### src/rtl/serial_op_unit_if.sv
// Operand/opcode offer and result return between decode stage and operator unit.
// Both directions use a valid/ready handshake; a transfer happens when both are high.
// master = producer/consumer side, slave = serial_op_unit.
interface serial_op_unit_if #(
    parameter int WIDTH = 32
);
    // operand/opcode offer
    logic             in_valid;
    logic             in_ready;
    logic [3:0]       op;
    logic [WIDTH-1:0] a;
    logic [WIDTH-1:0] b;

    // result return
    logic             out_valid;
    logic             out_ready;
    logic [WIDTH-1:0] result;
    logic             div_by_zero;

    modport master (
        output in_valid,
        output op,
        output a,
        output b,
        output out_ready,
        input  in_ready,
        input  out_valid,
        input  result,
        input  div_by_zero
    );

    modport slave (
        input  in_valid,
        input  op,
        input  a,
        input  b,
        input  out_ready,
        output in_ready,
        output out_valid,
        output result,
        output div_by_zero
    );
endinterface

### src/rtl/serial_op_unit.sv
// Two-operand operator unit: single-cycle ALU ops, iterative shift-add MUL and restoring DIV/MOD.
// Latency: 1 cycle for single-cycle ops, WIDTH+1 cycles for MUL/DIV/MOD (accept edge to out_valid).
// Backpressure: in_ready only in IDLE; result and div_by_zero held in DONE until out_ready.
module serial_op_unit #(
    parameter int WIDTH = 32
) (
    input  logic             clk,
    input  logic             rst,
    serial_op_unit_if.slave  bus
);

    localparam int CW = $clog2(WIDTH) + 1;

    localparam logic [3:0] OP_ADD  = 4'd0;
    localparam logic [3:0] OP_SUB  = 4'd1;
    localparam logic [3:0] OP_MUL  = 4'd2;
    localparam logic [3:0] OP_DIV  = 4'd3;
    localparam logic [3:0] OP_MOD  = 4'd4;
    localparam logic [3:0] OP_SHL  = 4'd5;
    localparam logic [3:0] OP_SHR  = 4'd6;
    localparam logic [3:0] OP_LES  = 4'd7;
    localparam logic [3:0] OP_GES  = 4'd8;
    localparam logic [3:0] OP_EQ   = 4'd9;
    localparam logic [3:0] OP_NE   = 4'd10;
    localparam logic [3:0] OP_RAND = 4'd11;
    localparam logic [3:0] OP_ROR  = 4'd12;
    localparam logic [3:0] OP_RXOR = 4'd13;

    // Shift amounts at or above this give zero.
    localparam logic [WIDTH-1:0] SHIFT_LIMIT = WIDTH'(WIDTH);
    // Counter value during the final iteration cycle.
    localparam logic [CW-1:0]    CNT_LAST    = CW'(WIDTH - 1);

    typedef enum logic [1:0] {
        IDLE = 2'd0,
        BUSY = 2'd1,
        DONE = 2'd2
    } state_t;

    state_t           state;
    logic             in_ready_q;
    logic             out_valid_q;
    logic [WIDTH-1:0] result_q;
    logic             dbz_q;

    // Captured opcode and iteration working registers.
    // MUL: x = multiplicand (shifts left), y = multiplier (shifts right), acc = partial product.
    // DIV/MOD: x = dividend shifting out MSB-first and collecting quotient bits, y = divisor,
    //          rem = partial remainder.
    logic [3:0]       op_q;
    logic [WIDTH-1:0] x;
    logic [WIDTH-1:0] y;
    logic [WIDTH-1:0] acc;
    logic [WIDTH-1:0] rem;
    logic [CW-1:0]    cnt;

    logic [WIDTH-1:0] single_res;
    logic             is_iter;

    logic [WIDTH-1:0] acc_nxt;
    logic [WIDTH:0]   rem_sh;
    logic [WIDTH:0]   rem_sub;
    logic             q_bit;
    logic [WIDTH-1:0] rem_nxt;
    logic [WIDTH-1:0] quot_nxt;

    assign bus.in_ready    = in_ready_q;
    assign bus.out_valid   = out_valid_q;
    assign bus.result      = result_q;
    assign bus.div_by_zero = dbz_q;

    assign is_iter = (bus.op == OP_MUL) || (bus.op == OP_DIV) || (bus.op == OP_MOD);

    // Single-cycle result straight from the offered operands; 1-bit results zero-extended.
    always_comb begin
        single_res = '0;
        case (bus.op)
            OP_ADD:  single_res = bus.a + bus.b;
            OP_SUB:  single_res = bus.a - bus.b;
            OP_SHL:  single_res = (bus.b >= SHIFT_LIMIT) ? '0 : (bus.a << bus.b);
            OP_SHR:  single_res = (bus.b >= SHIFT_LIMIT) ? '0 : (bus.a >> bus.b);
            OP_LES:  single_res = {{(WIDTH-1){1'b0}}, ($signed(bus.a) <= $signed(bus.b))};
            OP_GES:  single_res = {{(WIDTH-1){1'b0}}, ($signed(bus.a) >= $signed(bus.b))};
            OP_EQ:   single_res = {{(WIDTH-1){1'b0}}, (bus.a == bus.b)};
            OP_NE:   single_res = {{(WIDTH-1){1'b0}}, (bus.a != bus.b)};
            OP_RAND: single_res = {{(WIDTH-1){1'b0}}, (&bus.a)};
            OP_ROR:  single_res = {{(WIDTH-1){1'b0}}, (|bus.a)};
            OP_RXOR: single_res = {{(WIDTH-1){1'b0}}, (^bus.a)};
            default: single_res = '0;
        endcase
    end

    // One iteration step for both iterative datapaths.
    // With a zero divisor every step subtracts nothing, so the quotient fills with ones
    // and the remainder ends up equal to the dividend, which is exactly the required output.
    always_comb begin
        acc_nxt  = acc + (y[0] ? x : '0);
        rem_sh   = {rem, x[WIDTH-1]};
        rem_sub  = rem_sh - {1'b0, y};
        q_bit    = (rem_sh >= {1'b0, y});
        rem_nxt  = q_bit ? rem_sub[WIDTH-1:0] : rem_sh[WIDTH-1:0];
        quot_nxt = {x[WIDTH-2:0], q_bit};
    end

    // Control FSM with registered handshake outputs, result and working registers.
    always_ff @(posedge clk) begin
        if (rst) begin
            state       <= IDLE;
            in_ready_q  <= 1'b1;
            out_valid_q <= 1'b0;
            result_q    <= '0;
            dbz_q       <= 1'b0;
            op_q        <= '0;
            x           <= '0;
            y           <= '0;
            acc         <= '0;
            rem         <= '0;
            cnt         <= '0;
        end else begin
            case (state)
                IDLE: begin
                    if (bus.in_valid) begin
                        op_q       <= bus.op;
                        in_ready_q <= 1'b0;
                        if (is_iter) begin
                            state <= BUSY;
                            x     <= bus.a;
                            y     <= bus.b;
                            acc   <= '0;
                            rem   <= '0;
                            cnt   <= '0;
                            dbz_q <= (bus.op != OP_MUL) && (bus.b == '0);
                        end else begin
                            state       <= DONE;
                            out_valid_q <= 1'b1;
                            result_q    <= single_res;
                            dbz_q       <= 1'b0;
                        end
                    end
                end

                BUSY: begin
                    cnt <= cnt + CW'(1);
                    if (op_q == OP_MUL) begin
                        acc <= acc_nxt;
                        x   <= x << 1;
                        y   <= y >> 1;
                    end else begin
                        rem <= rem_nxt;
                        x   <= quot_nxt;
                    end
                    // Final iteration: publish the freshly computed value.
                    if (cnt == CNT_LAST) begin
                        state       <= DONE;
                        out_valid_q <= 1'b1;
                        if (op_q == OP_MUL) begin
                            result_q <= acc_nxt;
                        end else if (op_q == OP_DIV) begin
                            result_q <= quot_nxt;
                        end else begin
                            result_q <= rem_nxt;
                        end
                    end
                end

                DONE: begin
                    if (bus.out_ready) begin
                        state       <= IDLE;
                        out_valid_q <= 1'b0;
                        in_ready_q  <= 1'b1;
                    end
                end

                default: begin
                    state       <= IDLE;
                    out_valid_q <= 1'b0;
                    in_ready_q  <= 1'b1;
                end
            endcase
        end
    end

endmodule

### src/flat_wrapper.sv
// flat-port wrapper written by rule: the top's interface ports become plain ports
module serial_op_unit_flat 
#(
    parameter int WIDTH = 32
)
  (clk, rst, bus_in_valid, bus_op, bus_a, bus_b, bus_out_ready, bus_in_ready, bus_out_valid, bus_result, bus_div_by_zero);
  serial_op_unit_if #(.WIDTH(WIDTH)) bus_i ();
  input  logic clk;
  input  logic rst;
  input wire logic [$bits(bus_i.in_valid)-1:0] bus_in_valid;
  input wire logic [$bits(bus_i.op)-1:0] bus_op;
  input wire logic [$bits(bus_i.a)-1:0] bus_a;
  input wire logic [$bits(bus_i.b)-1:0] bus_b;
  input wire logic [$bits(bus_i.out_ready)-1:0] bus_out_ready;
  output wire logic [$bits(bus_i.in_ready)-1:0] bus_in_ready;
  output wire logic [$bits(bus_i.out_valid)-1:0] bus_out_valid;
  output wire logic [$bits(bus_i.result)-1:0] bus_result;
  output wire logic [$bits(bus_i.div_by_zero)-1:0] bus_div_by_zero;
  assign bus_i.in_valid = bus_in_valid;
  assign bus_i.op = bus_op;
  assign bus_i.a = bus_a;
  assign bus_i.b = bus_b;
  assign bus_i.out_ready = bus_out_ready;
  assign bus_in_ready = bus_i.in_ready;
  assign bus_out_valid = bus_i.out_valid;
  assign bus_result = bus_i.result;
  assign bus_div_by_zero = bus_i.div_by_zero;
  serial_op_unit #(.WIDTH(WIDTH)) u_core (.clk(clk), .rst(rst), .bus(bus_i));
endmodule
### config.mk
export PLATFORM = ihp-sg13g2
export DESIGN_NAME = serial_op_unit_flat
export DESIGN_NICKNAME = d
export VERILOG_FILES = /design/src/rtl/serial_op_unit_if.sv /design/src/rtl/serial_op_unit.sv /design/src/flat_wrapper.sv
export SDC_FILE = /design/constraint.sdc
export NUM_CORES = 1
export LEC_CHECK = 0
export ABC_AREA = 1
export BUFFER_PORTS_ARGS = -buffer_cell sg13g2_buf_2
export CAP_MARGIN = 20
export CORE_MARGIN = 22
export CORE_UTILIZATION = 38
export CTS_CLUSTER_DIAMETER = 150
export DETAILED_ROUTE_END_ITERATION = 16
export PLACE_DENSITY = 0.57
export SLEW_MARGIN = 30
export SYNTH_ARGS = -nofsm -noshare
export SYNTH_HDL_FRONTEND = slang
export SYNTH_SLANG_ARGS = --single-unit
export TNS_END_PERCENT = 5
### constraint.sdc
create_clock -name clk -period 3.66 [get_ports clk]
set_clock_uncertainty 0.1 [all_clocks]
set_input_delay 0.183 -clock clk [delete_from_list [all_inputs] [get_ports clk]]
set_output_delay 0.183 -clock clk [all_outputs]
set_load 0.1 [all_outputs]
### Word level (Yosys, flattened, before mapping)

Cells that the tools add are included.

| storage, ports and cells | value |
|---|---|
| bits of input ports | 72 |
| logic and storage cells | 111 |
| flip-flop bits (word level) | 175 |
| output and inout port bits | 35 |

| operators by class | value |
|---|---|
| add/subtract/negate cells | 5 |
| mux-type cells | 42 |
| magnitude comparators | 4 |
| equal/unequal tests | 28 |
| bitwise gates (word level) | 1 |
| shift-type cells | 2 |
| reductions and logical operators | 18 |

Operators by type and width:

| kind | count |
|---|---|
| $mux 32 | 18 |
| $pmux 32 s11 | 1 |
| $pmux 32 s2 | 5 |
| $add 32x32->32 | 2 |
| $sub 32x32->32 | 2 |
| $ge 33x32->1 | 1 |
| $eq 32x32->1 | 1 |
| $ge 32x32->1 | 1 |
| $ge 32x6->1 const B | 1 |
| $le 32x32->1 | 1 |
| $logic_not 32->1 | 1 |
| $ne 32x32->1 | 1 |
| $reduce_and 32->1 | 1 |
| $reduce_or 32->1 | 1 |
| $reduce_xor 32->1 | 1 |
| $shl 32x32->32 | 1 |
| $shr 32x32->32 | 1 |
| $eq 4x4->1 const B | 6 |
| $eq 4x2->1 const B | 4 |
| $eq 4x3->1 const B | 4 |
| $reduce_and 4->1 | 4 |
| $mux 6 | 2 |
| $pmux 6 s2 | 1 |
| $reduce_and 3->1 | 3 |
| 19 further kinds | 36 |

### Longest topological paths before layout

Gate-level depths: netlist of run 1.

| depth | value |
|---|---|
| depth in word-level cells | 6 |
| gate-level depth with buffers | 42 |

### Worst setup path after synthesis of run 1

No wires, ideal clock.

| timing path | value |
|---|---|
| kind | reg2reg |
| from | reg u_core.y[0] |
| to | reg u_core.result_q[31], in the netlist u_core.bus.result[31] |
| library setup time | 0.125 ns |
| data required time | 3.435 ns |
| cell stages (with the launch flop) | 37 |
| slack | 1.006 ns |
| clock period less this slack | 2.654 ns |
| path buffers | 2 |
| arrival | 2.429 ns |
| cell sequence | dfrbpq_1 > buf_8 > nand3_1 > buf_4 > o21ai_1 > nand2_2 > nand2_2 > nand2_2 > nand2_2 > nand2_2 > nand2_1 > nand3_1 > nand2_2 > nand2_2 > nand2_1 > nand3_1 > nand2_2 > nand4_1 > nand2_2 > nand3_1 > nand2_2 > nand2_2 > nand2_2 > nand4_1 > nand2_2 > nand2_1 > nand2_2 > nand2_2 > nand2_2 > nand2_2 > nand2_2 > nand2_2 > xnor2_1 > nand3_1 > nand2_1 > nor2_2 > a21oi_2 |

| between the ends | value |
|---|---|
| longest elaborated chain between the ends | 6 |
| elaborated cells between the ends (all ways) | 9 |

RTL lines:

| element | RTL line | source |
|---|---|---|
| from (decl) | serial_op_unit.sv:52 | `logic [WIDTH-1:0] y;` |
| from (signal assigned) | serial_op_unit.sv:128 | `y <= bus.b;` |
| from (signal assigned) | serial_op_unit.sv:147 | `y <= y >> 1;` |
| $sub 32x32->32 / $ge 33x32->1 (equally long branches) | serial_op_unit.sv:99, serial_op_unit.sv:100 |  |
| $mux 32 | serial_op_unit.sv:101 | `rem_nxt = q_bit ? rem_sub[WIDTH-1:0] : rem_sh[WIDTH-1:0];` |
| $mux 32 | serial_op_unit.sv:158 | `end else if (op_q == OP_DIV) begin` |
| $mux 32 (*) | serial_op_unit.sv:156 | `if (op_q == OP_MUL) begin` |
| $mux 32 (*) | serial_op_unit.sv:153 | `if (cnt == CNT_LAST) begin` |
| $pmux 32 s2 (*) | serial_op_unit.sv:120 | `case (state)` |
| to (signal assigned) | serial_op_unit.sv:157 | `result_q <= acc_nxt;` |
| to (signal assigned) | serial_op_unit.sv:159 | `result_q <= quot_nxt;` |
| to (signal assigned) | serial_op_unit.sv:161 | `result_q <= rem_nxt;` |
| to (decl) | serial_op_unit.sv:43 | `logic [WIDTH-1:0] result_q;` |

Every way passes the cells marked *; elsewhere a longest branch is shown, timed or not. The select of a mux whose other input is x is not followed.
A chain may end at the register's enable or synchronous reset.

### Worst setup path after layout of run 1

Ends and elaborated chain as after synthesis.

==> flow_summary.json, run 1 <==
{
  "status": "complete, but fails checks",
  "violations": "max-fanout violations",
  "clk_latency_ns": 0.29,
  "relSlewSlack_pct": 80.02,
  "hold_viol": 0,
  "netlist_area_um2": 33540,
  "cpMostUsedCell": "nand2_2",
  "setup_slack_ns": 0.3282,
  "min_path_cells": 4,
  "required_ns": 3.73,
  "cts_sinks": 175,
  "nets": 3379,
  "r2r_cells": 35,
  "syn-mean-instance-area_um2": 11.30,
  "drc_errors": 0,
  "fmax_mhz": 300.1,
  "ant_nets": 0,
  "boundaryPins": 107,
  "min_period_ns": 3.332,
  "port_buffers": 106,
  "synth_compound_area_share_pct": 22.98,
  "die_h_um": 341.1,
  "yosys.area_share.simple_pct": 34.05,
  "rsz0062_at_grt": "no",
  "grt_pass1_wl_um": 145700,
  "cts_tree": "built",
  "wire_per_inst_um": 29.59,
  "drv_fanout": 1,
  "core_um2": 87460,
  "switching_share_pct": 35.33,
  "root_buffer": "buf_16",
  "syn2layout_area_growth_pct": 11.50,
  "critPathKind": "reg -> reg",
  "crit_family": "simple AND/OR/NAND/NOR gates",
  "wl_metal4_um": 5557,
  "fin_tns_setup_ns": 0,
  "worst-path-buf-inv": 2,
  "synthCells": 2968,
  "r2r-end": "u_core.bus.result[31]$_SDFFE_PP0P_",
  "metal2Wirelength_um": 46700,
  "hold_class": "in -> reg",
  "power_density_nw_per_um2": 243.1,
  "vdd_drop_max_mv": 18.71,
  "grt_overflow": 0,
  "critPathSlowestCell": "dfrbpq_1",
  "cap_violations": 0,
  "power_frac_seq_pct": 34.9,
  "cts.path.max_buffers": 3,
  "n_antenna_cell": 0,
  "drt-initial-drc-count": 1286,
  "yosys_register_bits": 175,
  "r2r_start": "u_core.y[0]$_SDFFE_PP0P_",
  "num_rows": 78,
  "hpwl_um": 83160,
  "max_stage_delay_ns": 0.27,
  "drv_slew": 0,
  "regArea_um2": 8573,
  "h-tree-depth": 5,
  "min_to": "u_core.state[1]$_SDFFE_PP0P_",
  "p_sw_w": 0.003212,
  "finalPower_w": 0.009091,
  "fillers": 5787,
  "reg2reg_slack_ns": 0.33,
  "fin_crit_sh_pct": 91.03,
  "antenna_found_initial": 0,
  "grt_max_degree": 17,
  "globalRouteTotalUtil_pct": 10.80,
  "viasPerCell": 6.365,
  "cp-start-kind": "flop",
  "die_w_um": 341.1,
  "taps": 0,
  "synth_comb_area_leader": "simple AND/OR/NAND/NOR gates",
  "ys_warn_count": 1,
  "yosys-mux-area-fraction_pct": 2.110,
  "synth-seq-area-share_pct": 25.56,
  "routed-wl-metal3_um": 45450,
  "start_util_pct": 38.35,
  "drive_above_1_share_pct": 9.849,
  "via_count": 21130,
  "multi_input_area_um2": 21010,
  "finalWirelength_um": 98240,
  "setup_viol": 0,
  "hold_start": "bus_out_ready",
  "path_clk_slew_ns": 0.02,
  "drt_first_pass_iters": 5,
  "end_kind": "flop",
  "gp_congestion": 0.5843,
  "top_layer_used": "Metal5",
  "pre_cts_ws_ns": 0.2757,
  "grt_pass1_vias": 20690,
  "synthXorXnorAreaFrac_pct": 3.506,
  "path_max_fanout": 8,
  "synthDistinctLibCells": 36,
  "p_int_w": 0.005876,
  "synth_flop_cell": "dfrbpq_1",
  "arrival_ns": 3.40,
  "worst_pin_slew_ns": 0.5011,
  "combinationalPowerShare_pct": 35.1,
  "dieArea_um2": 116300,
  "p_clk_share_pct": 30.0,
  "leakagePower_nw": 3248,
  "cts_buffers": 49
}
==> through the flow <==
step	hold slack, ns	utilization [%]	cells	cell area (µm²)
3_5_place_dp	0.1964	40.09	3255	35070
6_report	0.04621	42.75	3320	37390
4_1_cts	0.03521	42.75	3320	37390
2_1_floorplan	0.1834	-	3142	34800
5_1_grt	0.05410	42.75	3320	37390
3_3_place_gp	0.1920	40.09	3255	35070
==> worst max-delay path by stage <==
stage / startpoint / to / slack (ns) / depth (start not counted)
floorplan: u_core.y[0]$_SDFFE_PP0P_ / u_core.bus.result[31]$_SDFFE_PP0P_ / 1.01 / 36
global placement: bus_a[1] / u_core.bus.result[31]$_SDFFE_PP0P_ / 0.36 / 35
detailed placement: u_core.y[0]$_SDFFE_PP0P_ / u_core.bus.result[31]$_SDFFE_PP0P_ / 0.28 / 35
CTS: u_core.y[0]$_SDFFE_PP0P_ / u_core.bus.result[31]$_SDFFE_PP0P_ / 0.26 / 35
global route: u_core.y[0]$_SDFFE_PP0P_ / u_core.rem[4]$_SDFFE_PP0P_ / 0.01 / 37
finish: u_core.y[0]$_SDFFE_PP0P_ / u_core.bus.result[31]$_SDFFE_PP0P_ / 0.33 / 35
==> logic make-up (layout without fill, tap and decap cells) <==
| group | after synthesis | in the layout |
|---|---|---|
| DFF | 175 | 175 |
| xor gates and xnor gates | 81 | 81 |
| and+or+nand+nor | 1364 | 1364 |
| muxes | 39 | 39 |
| AOI/OAI and AO/OA | 809 | 809 |
| other | 1 | 175 |
| buffers and inverters | 499 | 677 |
==> sequential cells by signal (all words and copies together) (netlist names) <==
name / count
u_core.bus.result: 32
u_core.bus.in_ready: 1
u_core.cnt: 6
u_core.bus.out_valid: 1
u_core.acc: 32
u_core.x: 32
u_core.op_q: 4
u_core.y: 32
u_core.bus.div_by_zero: 1
u_core.state: 2
u_core.rem: 32
==> worst min-delay path, cell delays in order <==
cell	delay, ns
buf_2	0.07
nor3_1	0.06
inv_1	0.03
a21oi_1	0.05
==> layout by cell type (no fill, tap or decap), types with 67 or more instances in the layout <==
cell,Yosys,routed
a21oi_1,367,367
buf_1,182,225
buf_2,10,115
dfrbpq_1,175,175
inv_1,257,272
nand2_1,530,530
nand2_2,115,115
nand3_1,195,195
nor2_1,263,263
o21ai_1,328,328
tiehi,1,175
xnor2_1,67,67
==> Yosys cell counts (7+ instances only) <==
library cell / number / share of area [%]
nor2_1: 263 / 5.7
a21oi_2: 7 / 0.30
nand3b_1: 8 / 0.30
buf_1: 182 / 3.9
nor3_1: 32 / 0.87
dfrbpq_1: 175 / 26
nand3_1: 195 / 5.3
a22oi_1: 58 / 1.9
nor2b_1: 51 / 1.4
nand2_1: 530 / 11
and3_1: 13 / 0.49
mux2_1: 39 / 2.1
a21o_1: 23 / 0.87
nand2b_2: 13 / 0.56
buf_16: 11 / 1.5
nor4_1: 22 / 0.71
a21oi_1: 367 / 9.9
nand2_2: 115 / 3.7
nand2b_1: 53 / 1.4
a221oi_1: 26 / 1.1
inv_1: 257 / 4.2
xnor2_1: 67 / 2.9
buf_8: 16 / 1.1
and2_1: 27 / 0.73
o21ai_1: 328 / 8.9
nor2_2: 11 / 0.36
buf_2: 10 / 0.27
nand4_1: 27 / 0.88
inv_2: 10 / 0.22
buf_4: 9 / 0.39
xor2_1: 14 / 0.61
==> metal layers <==
metal	track usage, %	vias up
Metal4	0.4196	29
Metal5	0.1494	-
Metal1	-	10480
Metal3	18.20	766
Metal2	25.11	9858
==> layout make-up <==
cell class | instances | area share (%)
Sequential cell | 175 | 22.93
Tie cell | 175 | 3.397
Multi-Input combinational cell | 2293 | 56.18
Inverter | 271 | 4.090
Clock buffer | 49 | 5.944
Timing Repair Buffer | 342 | 7.240
Clock inverter | 15 | 0.2184
==> what timing repair did <==
item                                    in CTS  in global routing
setup buffers                                0                  0
hold buffers                                 1                  0
endpoints found under the setup margin       0                  5
gates resized for setup                      0                  3
endpoints found under the hold margin        2                  0
==> power by group through the flow <==
stage	Clock (W)	Sequential [W]	Combinational, W
after floorplan	0	0.00352	0.00214
after global placement	0	0.00319	0.00314
after detailed placement	0	0.00320	0.00316
after CTS	0.00275	0.00318	0.00318
after global routing	0.00284	0.00320	0.00350
final	0.00272	0.00318	0.00319
Note: power is estimated with default switching activity, not from simulation.
==> run 2, diff against run 1 <==
ABC_AREA = unset   (was 1)
PLACE_DENSITY = 0.56   (was 0.57)
==> run 2 against run 1 <==
Effect of this change: the flow still finishes with violations (max-fanout violations); via count increased by 14%; clock power up 2%; core utilization down 0.88 points; combinational power about the same; worst hold slack improved by 0.052 ns; sequential share of layout area shrank 2.2 points; register-to-register slack got worse by 0.05 ns; design area rose by 11%; critical path type unchanged.
==> flow_summary.json, run 2 <==
{
  "rsz0062_at_grt": "no",
  "dieArea_um2": 129100,
  "drv_slew": 0,
  "synth_top_area_share_pct": 22.70,
  "cp_num_cells": 19,
  "setup_viol": 0,
  "ant_nets": 0,
  "hold_class": "in -> reg",
  "crit_family": "compound AO/OA/AOI/OAI gates",
  "finalWirelength_um": 122300,
  "start_util_pct": 38.23,
  "fmax_mhz": 295.3,
  "drt-initial-drc-count": 1974,
  "r2r-end": "u_core.bus.result[7]$_SDFFE_PP0P_",
  "core_um2": 98790,
  "wire_per_inst_um": 34.20,
  "synth-seq-area-share_pct": 22.70,
  "die_w_um": 359.3,
  "cts.path.max_buffers": 3,
  "synthDistinctLibCells": 36,
  "clk_latency_ns": 0.31,
  "post-synth-top-count-cell": "nor2_1",
  "min_period_ns": 3.387,
  "path_clk_slew_ns": 0.03,
  "regArea_um2": 8573,
  "multi_input_area_um2": 25060,
  "drt_first_pass_iters": 5,
  "grt_pass1_wl_um": 176300,
  "crit_end": "u_core.bus.result[7]$_SDFFE_PP0P_",
  "power_density_nw_per_um2": 214.3,
  "root_buffer": "buf_16",
  "relSlewSlack_pct": 76.16,
  "globalRouteTotalUtil_pct": 12.14,
  "hpwl_um": 101600,
  "max_stage_delay_ns": 0.25,
  "gp_congestion": 0.5626,
  "startpoint": "u_core.y[0]$_SDFFE_PP0P_",
  "r2r_cells": 19,
  "boundaryPins": 107,
  "synth_top_cells_by_area": "dfrbpq_1, a21oi_1, o21ai_1",
  "required_ns": 3.74,
  "grt_max_degree": 17,
  "whs_ns": 0.09819,
  "port_buffers": 106,
  "critPathKind": "reg -> reg",
  "cap_violations": 0,
  "status": "complete, but fails checks",
  "vdd_drop_max_mv": 9.229,
  "drv_fanout": 1,
  "drc_errors": 0,
  "cts_buffers": 49,
  "reg2reg_slack_ns": 0.27,
  "hold_viol": 0,
  "syn-mean-instance-area_um2": 11.34,
  "h-tree-depth": 5,
  "leakagePower_nw": 3690,
  "synthCells": 3330,
  "num_rows": 83,
  "violations": "max-fanout violations",
  "r2r_start": "u_core.y[0]$_SDFFE_PP0P_",
  "fin_tns_setup_ns": 0,
  "drive_above_1_share_pct": 4.894,
  "syn2layout_area_growth_pct": 9.535,
  "cp-start-kind": "flop",
  "crit_path_cell_trace": "nor2b_1 > o21ai_1 > and3_1 > o21ai_1 > a21o_1 > a21o_1 > nand3b_1 > a221oi_1 > buf_2 > nand4_1 > nand2b_1 > a21o_1 > buf_2 > buf_1 > nor2_1 > xnor2_1 > o21ai_1 > mux2_1 > and2_1",
  "critPathSlowestCell": "a21o_1",
  "path_max_fanout": 8,
  "synth_top_cells_by_count": "nor2_1, nand2_1, a21oi_1",
  "fillers": 6626,
  "worst-path-buf-inv": 3,
  "worst_pin_slew_ns": 0.5978,
  "die_h_um": 359.3,
  "n_antenna_cell": 0,
  "fin_util_pct": 41.88,
  "end_kind": "flop",
  "grt_overflow": 0,
  "layout_common_cells": "nor2_1, nand2_1, a21oi_1",
  "synth_flop_cell": "dfrbpq_1",
  "taps": 0,
  "netlist_area_um2": 37770,
  "fin_crit_sh_pct": 92.53,
  "nets": 3635,
  "antenna_found_initial": 0,
  "cts_sinks": 175,
  "layout_commonest_cell": "nor2_1",
  "via_count": 24130,
  "cts_tree": "built",
  "ys_warn_count": 1,
  "yosys_register_bits": 175,
  "arrival_ns": 3.47,
  "viasPerCell": 6.747,
  "synth_top_area_cell": "dfrbpq_1",
  "grt_pass1_vias": 23300
}
-- run 2: worst min-delay path, stage by stage --
cell     delay [ns]
buf_2          0.12
a22oi_1        0.08
a21oi_1        0.07
-- run 2: worst min-delay path by stage --
stage	depth (start not counted)	slack [ns]	from	to
2_1_floorplan	2	0.17	u_core.rem[21]$_SDFFE_PP0P_	u_core.rem[21]$_SDFFE_PP0P_
3_3_place_gp	2	0.19	u_core.op_q[1]$_SDFFE_PP0P_	u_core.op_q[1]$_SDFFE_PP0P_
3_5_place_dp	2	0.19	u_core.op_q[1]$_SDFFE_PP0P_	u_core.op_q[1]$_SDFFE_PP0P_
4_1_cts	3	0.03	bus_a[8]	u_core.x[8]$_SDFFE_PP0P_
5_1_grt	3	0.05	bus_a[7]	u_core.x[7]$_SDFFE_PP0P_
6_report	3	0.1	bus_a[8]	u_core.x[8]$_SDFFE_PP0P_
-- run 2: repair_timing --
action	CTS	global route
endpoints found under the setup margin	0	4
hold endpoints to repair	5	0
setup buffers	0	1
gates resized for setup	0	1
hold buffers	5	0
-- run 2: per-layer routing --
layer / global-route usage, % / share of wire, % / wire (µm) / vias to the layer above
Metal1: - / - / - / 11730
Metal2: 27.16 / 44 / 54310 / 11370
Metal3: 21.19 / 48 / 58970 / 979
Metal4: 0.6885 / 6.9 / 8476 / 50
Metal5: 0.09017 / 0.44 / 540 / -
-- run 2: cell type report --
type | count | share of cell area [%]
multi-input combinational | 2587 | 60.57
sequential | 175 | 20.72
timing repair buffer | 429 | 8.144
clock buffer | 49 | 5.372
tie | 175 | 3.070
inverter | 146 | 1.921
clock inverter | 15 | 0.1974
-- run 2: kinds of logic after synthesis --
family                    Yosys count  share of synthesized area (%)
DFF                               175                          22.70
other                               1                        0.01922
and+or+nand+nor                  1328                          28.97
AOI/OAI and AO/OA                 996                          26.40
muxes                              52                          2.868
xor gates and xnor gates          211                          8.110
buffers and inverters             567                          10.93
-- run 2: per-stage QoR --
stage | area, µm² | setup WS, ns | std cells | total power, W
floorplan | 39030 | 0.9683 | 3504 | 0.005143
global placement | 38980 | 0.2768 | 3506 | 0.006040
detailed placement | 38980 | 0.2346 | 3506 | 0.006031
CTS | 41360 | 0.2171 | 3575 | 0.008805
global route | 41370 | 0.003287 | 3576 | 0.009242
finish | 41370 | 0.2734 | 3576 | 0.008865
-- run 2: where the power goes --
group / internal [W] / switching [W]
logic: 0.00107 / 0.00211
registers: 0.00279 / 0.000129
clock network: 0.00195 / 0.000811
total: 0.00581 / 0.00305
==> run 3, diff against run 2 <==
ABC_AREA = 1   (was unset)
GPL_ROUTABILITY_DRIVEN = 0   (was unset)
PLACE_DENSITY = 0.57   (was 0.56)
SKIP_LAST_GASP = 1   (was unset)
==> run 3 against run 2 <==
Effect of this change: the run still ends with max-fanout violations unresolved; core utilization up 0.87 points; global-route usage is 1.3 points lower; via count shrank 12%; register-to-register slack better by 0.05 ns; wire length decreased by 20%; largest power group unchanged; first-iteration DRC count shrank 35%; highest routed layer unchanged; critical endpoint is now u_core.bus.result[31]$_SDFFE_PP0P_; sequential share of layout area is 2.2 points higher; worst hold slack got worse by 0.052 ns.
==> flow_summary.json, run 3 (synthesis gave the netlist of run 1 again) <==
{
  "status": "complete, but fails checks",
  "violations": "max-fanout violations",
  "grt_pass1_wl_um": 145700,
  "n_antenna_cell": 0,
  "syn2layout_area_growth_pct": 11.49,
  "drt_first_pass_iters": 5,
  "vdd_drop_max_mv": 18.71,
  "taps": 0,
  "start_util_pct": 38.35,
  "hold_class": "in -> reg",
  "rsz0062_at_grt": "yes",
  "root_buffer": "buf_16",
  "num_rows": 78,
  "layout_common_cells": "nand2_1, a21oi_1, o21ai_1",
  "end_kind": "flop",
  "cts_buffers": 49,
  "wire_per_inst_um": 29.59,
  "path_clk_slew_ns": 0.02,
  "worst_pin_slew_ns": 0.5011,
  "fillers": 5786,
  "dieArea_um2": 116300,
  "r2r-end": "u_core.bus.result[31]$_SDFFE_PP0P_",
  "antenna_found_initial": 0,
  "critPathKind": "reg -> reg",
  "r2r_cells": 35,
  "fin_area_um2": 37390,
  "reg2reg_slack_ns": 0.33,
  "cts.path.max_buffers": 3,
  "via_count": 21130,
  "clk_latency_ns": 0.29,
  "drv_fanout": 1,
  "hold_start": "bus_out_ready",
  "drc_errors": 0,
  "pre_cts_ws_ns": 0.2757,
  "ant_nets": 0,
  "cp-start-kind": "flop",
  "r2r_start": "u_core.y[0]$_SDFFE_PP0P_",
  "boundaryPins": 107,
  "viasPerCell": 6.364,
  "cts_sinks": 175,
  "fmax_mhz": 300.1,
  "required_ns": 3.73,
  "core_um2": 87460,
  "hold_viol": 0,
  "critPathSlowestCell": "dfrbpq_1",
  "min_period_ns": 3.332,
  "drv_slew": 0,
  "fin_crit_sh_pct": 91.04,
  "die_h_um": 341.1,
  "power_density_nw_per_um2": 243.1,
  "arrival_ns": 3.40,
  "grt_max_degree": 17,
  "h-tree-depth": 5,
  "grt_overflow": 0,
  "placed_cell_area_um2": 35070,
  "path_max_fanout": 8,
  "hpwl_um": 83160,
  "finalWirelength_um": 98250,
  "globalRouteTotalUtil_pct": 10.80,
  "min_to": "u_core.state[1]$_SDFFE_PP0P_",
  "min_path_cells": 4,
  "cts_tree": "built",
  "max_stage_delay_ns": 0.27,
  "drt-initial-drc-count": 1279,
  "setup_viol": 0,
  "nets": 3379,
  "fin_util_pct": 42.75,
  "drive_above_1_share_pct": 9.819,
  "setup_slack_ns": 0.3278,
  "leakagePower_nw": 3249,
  "cap_violations": 0,
  "postCtsSetupBuffers": 0,
  "relSlewSlack_pct": 80.02,
  "grt_pass1_vias": 20690,
  "die_w_um": 341.1,
  "cpMostUsedCell": "nand2_2",
  "layout_commonest_cell": "nand2_1",
  "port_buffers": 106
}
## run 3: cell count changes in the layout (fill, tap and decap cells not counted), moves of 50 or more
cell / delta
nor2_1: -138
nand2_1: +130
nand2_2: +114
nand3_1: +114
inv_1: +111
buf_1: -82
xnor2_1: -80
a221oi_1: -66
nor3_1: -65
a22oi_1: -52
xor2_1: -50
## run 3: what timing repair did
item	CTS	global route
setup endpoints to repair	0	5
endpoints found under the hold margin	2	0
gates resized for setup	0	2
hold buffers	1	0
## run 3: area by class of cell
| type | instances | area [µm²] | area share, % |
|---|---|---|---|
| multi-input combinational | 2293 | 21010 | 56.19 |
| clock buffer | 49 | 2223 | 5.944 |
| timing repair buffer | 342 | 2705 | 7.235 |
| sequential | 175 | 8573 | 22.93 |
| inverter | 271 | 1530 | 4.091 |
| clock inverter | 15 | 81.65 | 0.2184 |
| tie | 175 | 1270 | 3.397 |
## run 3: layer usage
layer	share of wire, %	up-vias	GRT usage [%]	wire [µm]
Metal4	5.6	29	0.4196	5513
Metal1	-	10480	-	-
Metal2	48	9860	25.11	46750
Metal5	0.54	-	0.1494	535
Metal3	46	762	18.20	45450
## run 3: worst max-delay path by stage
| stage | startpoint | to | slack [ns] | depth (start not counted) |
|---|---|---|---|---|
| after global routing | u_core.y[0]$_SDFFE_PP0P_ | u_core.rem[26]$_SDFFE_PP0P_ | -0.0006 | 37 |
| after CTS | u_core.y[0]$_SDFFE_PP0P_ | u_core.bus.result[31]$_SDFFE_PP0P_ | 0.26 | 35 |
| after global placement | bus_a[1] | u_core.bus.result[31]$_SDFFE_PP0P_ | 0.36 | 35 |
| after floorplan | u_core.y[0]$_SDFFE_PP0P_ | u_core.bus.result[31]$_SDFFE_PP0P_ | 1.01 | 36 |
| final | u_core.y[0]$_SDFFE_PP0P_ | u_core.bus.result[31]$_SDFFE_PP0P_ | 0.33 | 35 |
| after detailed placement | u_core.y[0]$_SDFFE_PP0P_ | u_core.bus.result[31]$_SDFFE_PP0P_ | 0.28 | 35 |
## run 3: worst max-delay path: cells and delay by family, from the launching register on
family	cells	cell delay (ns)
and+or+nand+nor	30	2.24
buffers and inverters	2	0.33
DFF	1	0.27
AOI/OAI and AO/OA	2	0.18
xor gates and xnor gates	1	0.07
## run 3: through the flow
step	hold slack (ns)	power, W	TNS (ns)	instances
6_report	0.04632	0.009090	0	3320
5_1_grt	0.05410	0.009540	-0.0006244	3320
4_1_cts	0.03521	0.009105	0	3320
3_5_place_dp	0.1964	0.006357	0	3255
3_3_place_gp	0.1920	0.006335	0	3255
2_1_floorplan	0.1834	0.005665	0	3142
## run 3: where the power goes
group / total (W) / internal (W) / switching [W]
combinational: 0.00319 / 0.000926 / 0.00226
clock: 0.00272 / 0.00195 / 0.000770
sequential: 0.00318 / 0.00300 / 0.000180
